<file path="config.mk">
export PLATFORM = ihp-sg13g2
export DESIGN_NAME = uart_rx_fifo
export DESIGN_NICKNAME = d
export VERILOG_FILES = /design/src/rtl/uart_rx_fifo.sv
export SDC_FILE = /design/constraint.sdc
export NUM_CORES = 1
export LEC_CHECK = 0
export BUFFER_PORTS_ARGS = -buffer_cell sg13g2_buf_2
export CAP_MARGIN = 5
export CORE_MARGIN = 20
export CORE_UTILIZATION = 35
export CTS_CLUSTER_SIZE = 5
export DETAILED_ROUTE_END_ITERATION = 10
export GPL_TIMING_DRIVEN = 0
export SLEW_MARGIN = 20
export SYNTH_ARGS = -nofsm -noshare
export SYNTH_HDL_FRONTEND = slang
export SYNTH_SLANG_ARGS = --single-unit
</file>
<file path="constraint.sdc">
create_clock -name clk -period 2.5 [get_ports clk]
set_input_delay 0.5 -clock clk [delete_from_list [all_inputs] [get_ports clk]]
set_output_delay 0.5 -clock clk [all_outputs]
set_load 0.1 [all_outputs]
</file>
<file path="src/rtl/uart_rx_fifo.sv">
// 8N1 UART receiver with a 2-flop input synchroniser, mid-bit sampling FSM and a
// byte FIFO that the consumer pops with a single-cycle read pulse.
module uart_rx_fifo #(
   parameter int FIFO_DEPTH = 16
) (
   input  logic                          clk,
   input  logic                          rst_n,
   input  logic [15:0]                   baud_div,
   input  logic                          uart_rx_pin,
   input  logic                          uart_rx_read,
   output logic                          uart_rx_ready,
   output logic [7:0]                    uart_rx_byte,
   output logic [$clog2(FIFO_DEPTH):0]   uart_rx_count,
   output logic                          uart_rx_overflow,
   output logic                          uart_rx_frame_err
);

   localparam int PTR_W = $clog2(FIFO_DEPTH);
   localparam int CNT_W = PTR_W + 1;

   typedef enum logic [2:0] {
      S_IDLE,
      S_START,
      S_DATA,
      S_STOP,
      S_BREAK
   } state_t;

   logic             rx_meta;
   logic             rx_s;

   state_t           state_q,  state_d;
   logic [15:0]      timer_q,  timer_d;
   logic [15:0]      baud_q,   baud_d;
   logic [2:0]       idx_q,    idx_d;
   logic [7:0]       shift_q,  shift_d;
   logic             byte_done;
   logic             frame_bad;
   logic             tick;

   logic [7:0]       mem [FIFO_DEPTH];
   logic [PTR_W-1:0] wr_ptr_q;
   logic [PTR_W-1:0] rd_ptr_q;
   logic [CNT_W-1:0] count_q;
   logic             full;
   logic             push;
   logic             pop;
   logic             drop;

   // Preset to 1 so reset looks like an idle line rather than a start bit.
   // NOTE: sequential state uses non-blocking (<=) so every flop samples pre-edge values.
   always_ff @(posedge clk or negedge rst_n) begin
      if (!rst_n) begin
         rx_meta <= 1'b1;
         rx_s    <= 1'b1;
      end else begin
         rx_meta <= uart_rx_pin;
         rx_s    <= rx_meta;
      end
   end

   always_ff @(posedge clk or negedge rst_n) begin
      if (!rst_n) begin
         state_q <= S_IDLE;
         timer_q <= '0;
         baud_q  <= '0;
         idx_q   <= '0;
         shift_q <= '0;
      end else begin
         state_q <= state_d;
         timer_q <= timer_d;
         baud_q  <= baud_d;
         idx_q   <= idx_d;
         shift_q <= shift_d;
      end
   end

   assign tick = (timer_q == 16'd0);

   // The IDLE load of half-bit minus 2 lands the first sample floor(baud/2) cycles
   // after rx_s fell; later reloads of baud-1 space samples exactly baud_div apart.
   // NOTE: every always_comb output gets a default first, so no path can infer a latch.
   always_comb begin
      state_d   = state_q;
      timer_d   = timer_q;
      baud_d    = baud_q;
      idx_d     = idx_q;
      shift_d   = shift_q;
      byte_done = 1'b0;
      frame_bad = 1'b0;
      unique case (state_q)
         S_IDLE: begin
            if (!rx_s && (baud_div >= 16'd4)) begin
               baud_d  = baud_div;
               timer_d = (baud_div >> 1) - 16'd2;
               state_d = S_START;
            end
         end
         S_START: begin
            if (!tick) begin
               timer_d = timer_q - 16'd1;
            end else if (rx_s) begin
               state_d = S_IDLE;
            end else begin
               timer_d = baud_q - 16'd1;
               idx_d   = 3'd0;
               state_d = S_DATA;
            end
         end
         S_DATA: begin
            if (!tick) begin
               timer_d = timer_q - 16'd1;
            end else begin
               shift_d = {rx_s, shift_q[7:1]};
               timer_d = baud_q - 16'd1;
               idx_d   = idx_q + 3'd1;
               if (idx_q == 3'd7) state_d = S_STOP;
            end
         end
         S_STOP: begin
            if (!tick) begin
               timer_d = timer_q - 16'd1;
            end else if (rx_s) begin
               byte_done = 1'b1;
               state_d   = S_IDLE;
            end else begin
               frame_bad = 1'b1;
               state_d   = S_BREAK;
            end
         end
         S_BREAK: begin
            if (rx_s) state_d = S_IDLE;
         end
         default: state_d = S_IDLE;
      endcase
   end

   // A pop in the same cycle frees the slot, so a full FIFO still accepts the byte.
   assign full = (count_q == CNT_W'(FIFO_DEPTH));
   assign pop  = uart_rx_read && (count_q != '0);
   assign push = byte_done && (!full || pop);
   assign drop = byte_done && full && !pop;

   // NOTE: the storage array has no reset; only pointers and count define validity.
   always_ff @(posedge clk) begin
      if (push) mem[wr_ptr_q] <= shift_q;
   end

   always_ff @(posedge clk or negedge rst_n) begin
      if (!rst_n) begin
         wr_ptr_q          <= '0;
         rd_ptr_q          <= '0;
         count_q           <= '0;
         uart_rx_byte      <= '0;
         uart_rx_overflow  <= 1'b0;
         uart_rx_frame_err <= 1'b0;
      end else begin
         if (push) wr_ptr_q <= wr_ptr_q + PTR_W'(1);
         if (pop) begin
            rd_ptr_q     <= rd_ptr_q + PTR_W'(1);
            uart_rx_byte <= mem[rd_ptr_q];
         end
         unique case ({push, pop})
            2'b10:   count_q <= count_q + CNT_W'(1);
            2'b01:   count_q <= count_q - CNT_W'(1);
            default: count_q <= count_q;
         endcase
         uart_rx_overflow  <= drop;
         uart_rx_frame_err <= frame_bad;
      end
   end

   assign uart_rx_ready = (count_q != '0);
   assign uart_rx_count = count_q;

endmodule

</file>
==> reports/metrics.cfg, run 1 <==
[routing]
ant_nets = 0
avgRoutedWirePerCell_um = 32.9
first_iter_violations = 267
viasPerCell = 6.42
vias = 6768
drt-total-wl_mm = 34.7
drc = 0
firstDrtPassIters = 4

[finish]
fillers = 2921
layout_common_cells = 199 x dfrbpq_1, 159 x mux2_1, 128 x tiehi, 111 x buf_1, 49 x o21ai_1
diodes = 0
syn_to_final_growth_pct = 17.5
drive_gt1_share_pct = 11.3
final_common_cell = dfrbpq_1
nets = 1069

[floorplanning]
die_y_um = 267
tapCellCount = 0
core_region_area_sq_mm = 0.0505
num_io_pins = 36
initial_core_util_pct = 35.6
dieWidth_um = 267
rows = 59
die-area_sq_mm = 0.0712

[timing]
worst_pin_slew_ns = 0.512
slew_headroom_pct = 79.6
drv_fanout = 1
fin_worst_skew_ns = 0.0135
setup_tns_ns = 0
finalWorstPathRequiredPeriod_ns = 2.28
fmax_mhz = 439
rsz0062_at_grt = no
setup_ws_ns = 0.224
slew_violations = 0
finalCritPeriodShare_pct = 91.0
hold_viol_final = 0
setup_viol = 0

[power_and_ir_drop]
powerDensity_mw_per_mm2 = 448
swShare_pct = 20.5
combPwrFrac_pct = 18.9
power_frac_seq_pct = 50.4
p_leak_nw = 1970
power.switching_mw = 1.95
power_mw = 9.48
clockPowerShare_pct = 30.7
p_int_mw = 7.53
ir_drop_uv = 6790

[status]
status = finished with violations
violations = fanout limit

[clocking]
postCtsHoldBufs = 0
clk_pin_slew_ns = 0.03
cts_setup_buffers = 0
clock_latency_ns = 0.38
cts_tree = built
htree_levels = 5
clockBufferDepth = 3
root_buffer = buf_8
cts_buffers = 49
cts_resized = 0
clock_sinks = 199

[yosys]
synth_mux_area_share_pct = 24.5
synth_xor_area_share_pct = 2.34
yosysTopAreaCellShare_pct = 54.1
synth_seq_cells = 199
ys_seq_area_share_pct = 54.1
synth_area_sq_mm = 0.0180
synth_compound_gate_area_share_pct = 5.37
synthSimpleGateAreaFrac_pct = 9.14
synth_area_leaders = dfrbpq_1 54%, mux2_1 16%, mux4_1 8.5%
yosys.area.top_type = dfrbpq_1
synth_comb_area_leader = multiplexers
synthCells = 785
ys_warn_count = 1
yosysUniqueCellTypes = 34
syn-mean-instance-area_sq_um = 22.9

[critical_path]
cp-start-kind = input pin
worstPathCellList = buf_1 > nor4_1 > and3_1 > buf_1 > nand2_1 > nand3_1 > buf_2 > buf_1 > buf_2 > buf_1 > mux2_1
critPathMaxFanout = 8
cpMostUsedCell = buf_1
max_stage_delay_ns = 0.40
path_class = input pin to register
endpoint_kind = register
arrival_ns = 2.53
cp_slowest_cell = nor4_1
cp.required_ns = 2.75

[worst_hold_path]
min_path_type = register to register

[global_routing]
grt_pass1_wl_mm = 52.4
grtUsageTotal_pct = 6.44
antenna_found_initial = 0
grt.overflow.total = 0
grt_max_degree = 17
first_global_vias = 7119

[placed_design]
io_buffers = 33
place_ws_ns = -0.150
gp_congestion = 0.494
hpwl_mm = 25.4

[flow_run]
cap_violations = 0

[synth_stat cells]
master	n
a21o_1	6
a21oi_1	28
a221oi_1	5
a22oi_1	11
and2_1	8
and3_1	2
and4_1	3
buf_1	58
buf_2	9
buf_4	8
buf_8	4
dfrbpq_1	199
inv_1	17
mux2_1	159
mux4_1	40
nand2_1	22
nand2_2	1
nand2b_1	12
nand3_1	15
nand3b_1	6
nand4_1	7
nor2_1	26
nor2b_1	4
nor3_1	16
nor3_2	9
nor4_1	13
nor4_2	6
o21ai_1	49
or2_1	3
or3_1	6
or4_1	3
tiehi	1
xnor2_1	20
xor2_1	9
[sequential cells by signal, indices dropped and copies added, names as in the netlist]
| signal | flops |
|---|---|
| timer_q | 16 |
| rd_ptr_q | 4 |
| rx_meta | 1 |
| baud_q | 16 |
| rx_s | 1 |
| state_q | 3 |
| mem | 128 |
| uart_rx_overflow | 1 |
| idx_q | 3 |
| wr_ptr_q | 4 |
| uart_rx_byte | 8 |
| uart_rx_frame_err | 1 |
| shift_q | 8 |
| uart_rx_count | 5 |
[critical path, delay by kind of cell]
kind          cells  cell delay (ns)
buf+inv           6             0.97
simple gates      4             0.84
mux               1             0.21
[power groups by stage]
stage,Sequential [mW],Clock (mW),Combinational (mW)
floorplan,4.89,0,1.31
global placement,4.82,0,1.73
detailed placement,4.82,0,1.78
CTS,4.78,2.94,1.79
global route,4.80,3.08,1.89
finish,4.78,2.91,1.79
[cell type report]
cell class / instances / area, sq um / area share [%]
Buffer: 79 / 713 / 3.37
Clock buffer: 49 / 1500 / 7.11
Clock inverter: 7 / 38.1 / 0.180
Inverter: 17 / 92.5 / 0.437
Multi-Input combinational cell: 489 / 7440 / 35.2
Sequential cell: 199 / 9750 / 46.1
Tie cell: 128 / 929 / 4.39
Timing Repair Buffer: 86 / 684 / 3.23
[metrics by stage]
stage	std cells	instance area [sq um]	hold slack [ns]	util, %
final	1054	21200	0.193	41.9
after detailed placement	998	19600	0.186	38.8
after floorplan	912	18900	0.184	-
after global routing	1054	21200	0.202	41.9
after CTS	1054	21200	0.194	41.9
after global placement	945	19200	0.187	38.0
[metal layers]
layer	GRT usage (%)	wire length, um	share of wire (%)	vias to the layer above
Metal5	0	4	0.012	-
Metal4	0.0301	788	2.3	2
Metal3	10.8	16200	47	134
Metal2	15.3	17800	51	3176
Metal1	-	-	-	3456
[cells by family (layout without fill, tap and decap cells)]
logic type	after synthesis	after routing
mux	199	199
flops	199	199
simple gates	162	162
compound gates	99	99
buf+inv	96	238
xor+xnor	29	29
other cells	1	128
[worst paths after layout]
| kind | from | to | slack [ns] | cells past startpoint |
|---|---|---|---|---|
| min in group asynchronous | rst_n | shift_q[7] | 0.58 | 2 |
| max | baud_div[2] | baud_q[11] | 0.22 | 11 |
| min reg2reg | rx_meta | rx_s | 0.19 | 0 |
| min | rx_meta | rx_s | 0.19 | 0 |
| max reg2reg | timer_q[7] | mem[8][6] | 0.28 | 11 |
| max in group asynchronous | rst_n | rx_s | 1.33 | 4 |
(Power assumes the default switching activity.)
==> inputs of run 2 (changes only) <==
==> constraint.sdc (replaced) <==
create_clock -name clk -period 1.85 [get_ports clk]
set_input_delay 0.37 -clock clk [delete_from_list [all_inputs] [get_ports clk]]
set_output_delay 0.37 -clock clk [all_outputs]
set_load 0.1 [all_outputs]
==> run 2 against run 1 <==
  * The run still ends with fanout limit unresolved
  * Clock power increased by 35%
  * Critical path depth up 1
  * First-iteration DRC count grew 2.6%
  * Critical path type unchanged
==> reports/metrics.cfg, run 2 (synthesis results as in run 1) <==
[critical_path]
max_stage_delay_ns = 0.19
cp.required_ns = 2.10
critPathMaxFanout = 8
r2r_start = timer_q[12]
path_class = input pin to register
cpMostUsedCell = buf_2
endpoint_kind = register
rrSetupSlack_ns = 0.10
rr_endpoint = mem[7][7]
startpoint = baud_div[3]
cp_slowest_cell = mux2_1
worstPathCellList = buf_1 > nor4_2 > buf_2 > and3_1 > buf_1 > nand2_1 > nand3_1 > buf_2 > buf_2 > buf_2 > buf_2 > mux2_1
reg2reg_depth = 10
arrival_ns = 2.02
cp-start-kind = input pin
endpoint = baud_q[11]

[routing]
drt-total-wl_mm = 35.5
first_iter_violations = 274
ant_nets = 0
viasPerCell = 6.43
avgRoutedWirePerCell_um = 33.1
firstDrtPassIters = 4
drc = 0
vias = 6894

[finish]
biggestRegsByFlops = mem x128, baud_q x16, timer_q x16
layout_common_cells = 196 x dfrbpq_1, 159 x mux2_1, 128 x tiehi, 115 x buf_1, 49 x o21ai_1
largest_register_ffs = 128
nets = 1087
diodes = 0
top_register = mem
drive_gt1_share_pct = 13.3
syn_to_final_growth_pct = 19.6
finalNonFillerCells = 1072
final_common_cell = dfrbpq_1

[power_and_ir_drop]
ir_drop_uv = 9860
p_leak_nw = 1950
power_mw = 12.9
powerDensity_mw_per_mm2 = 597

[timing]
drv_fanout = 1
fin_worst_skew_ns = 0.0102
finalWorstPathRequiredPeriod_ns = 1.76
slew_violations = 0
finalCritPeriodShare_pct = 95.4
setup_ws_ns = 0.0851
hold_viol_final = 0
fmax_mhz = 567
worst_pin_slew_ns = 0.507
slew_headroom_pct = 79.8
setup_tns_ns = 0
setup_viol = 0

[floorplanning]
num_io_pins = 36
die_y_um = 267
die-area_sq_mm = 0.0712
initial_core_util_pct = 35.6
rows = 59
dieWidth_um = 267
core_region_area_sq_mm = 0.0505
tapCellCount = 0

[placed_design]
dp.cells = 998
hpwl_mm = 25.4
place_ws_ns = -0.670
io_buffers = 33
gp_congestion = 0.494

[flow_run]
cap_violations = 0

[global_routing]
first_global_vias = 7132
grtUsageTotal_pct = 6.49
grt.overflow.total = 0
antenna_found_initial = 0
grt_pass1_wl_mm = 52.7
grt_max_degree = 17

[status]
status = finished with violations
violations = fanout limit

[clocking]
clock_sinks = 199
root_buffer = buf_8
cts_tree = built
htree_levels = 5
cts_buffers = 49
clk_pin_slew_ns = 0.03
clockBufferDepth = 3
clock_latency_ns = 0.37
postCtsHoldBufs = 0

[worst_hold_path]
min_path_type = input pin to register
min_path_cells = 2

run 2: what timing repair did:
| item | CTS | global route |
|---|---|---|
| resized for setup | 11 | 31 |
| setup buffers | 3 | 16 |
| setup endpoints to repair | 138 | 133 |
| pin swaps | 3 | 10 |
run 2: metrics by stage:
stage	cell area, sq um	hold slack [ns]	utilization, %
after floorplan	18900	0.184	-
after global placement	19200	0.187	38.0
after detailed placement	19600	0.186	38.8
after CTS	21200	0.0940	42.0
after global routing	21500	0.0934	42.6
final	21500	0.113	42.6
run 2: power by group:
group	total [mW]	internal, mW	switching [mW]
clock	3.93	2.58	1.35
sequential	6.47	6.28	0.183
combinational	2.46	1.34	1.13
total	12.9	10.2	2.66
run 2: final cells by class:
class                      count  area, sq um
buffer                        78          780
clock buffer                  49         1500
clock inverter                 7         38.1
fill                        2912        29000
inverter                      17         92.5
multi-input combinational    489         7510
sequential                   199         9750
tie                          128          929
timing repair buffer         105          916
run 2: worst min path at each step:
stage | startpoint | endpoint | slack (ns)
2_1_floorplan | rx_meta | rx_s | 0.18
3_3_place_gp | rx_meta | rx_s | 0.19
3_5_place_dp | rx_meta | rx_s | 0.19
4_1_cts | uart_rx_pin | rx_meta | 0.09
5_1_grt | uart_rx_pin | rx_meta | 0.09
6_report | uart_rx_pin | rx_meta | 0.11
run 2: critical path: cells and delay by family:
| kind | cells | cell delay [ns] |
|---|---|---|
| buffers and inverters | 7 | 0.96 |
| multiplexers | 1 | 0.19 |
| AND/OR/NAND/NOR | 4 | 0.50 |
run 2: per-layer routing:
layer / track usage (%) / vias to the layer above / wire [um]
Metal2: 15.5 / 3246 / 18400
Metal5: 0 / - / 0
Metal1: - / 3489 / -
Metal4: 0.0301 / 0 / 767
Metal3: 10.9 / 159 / 16300
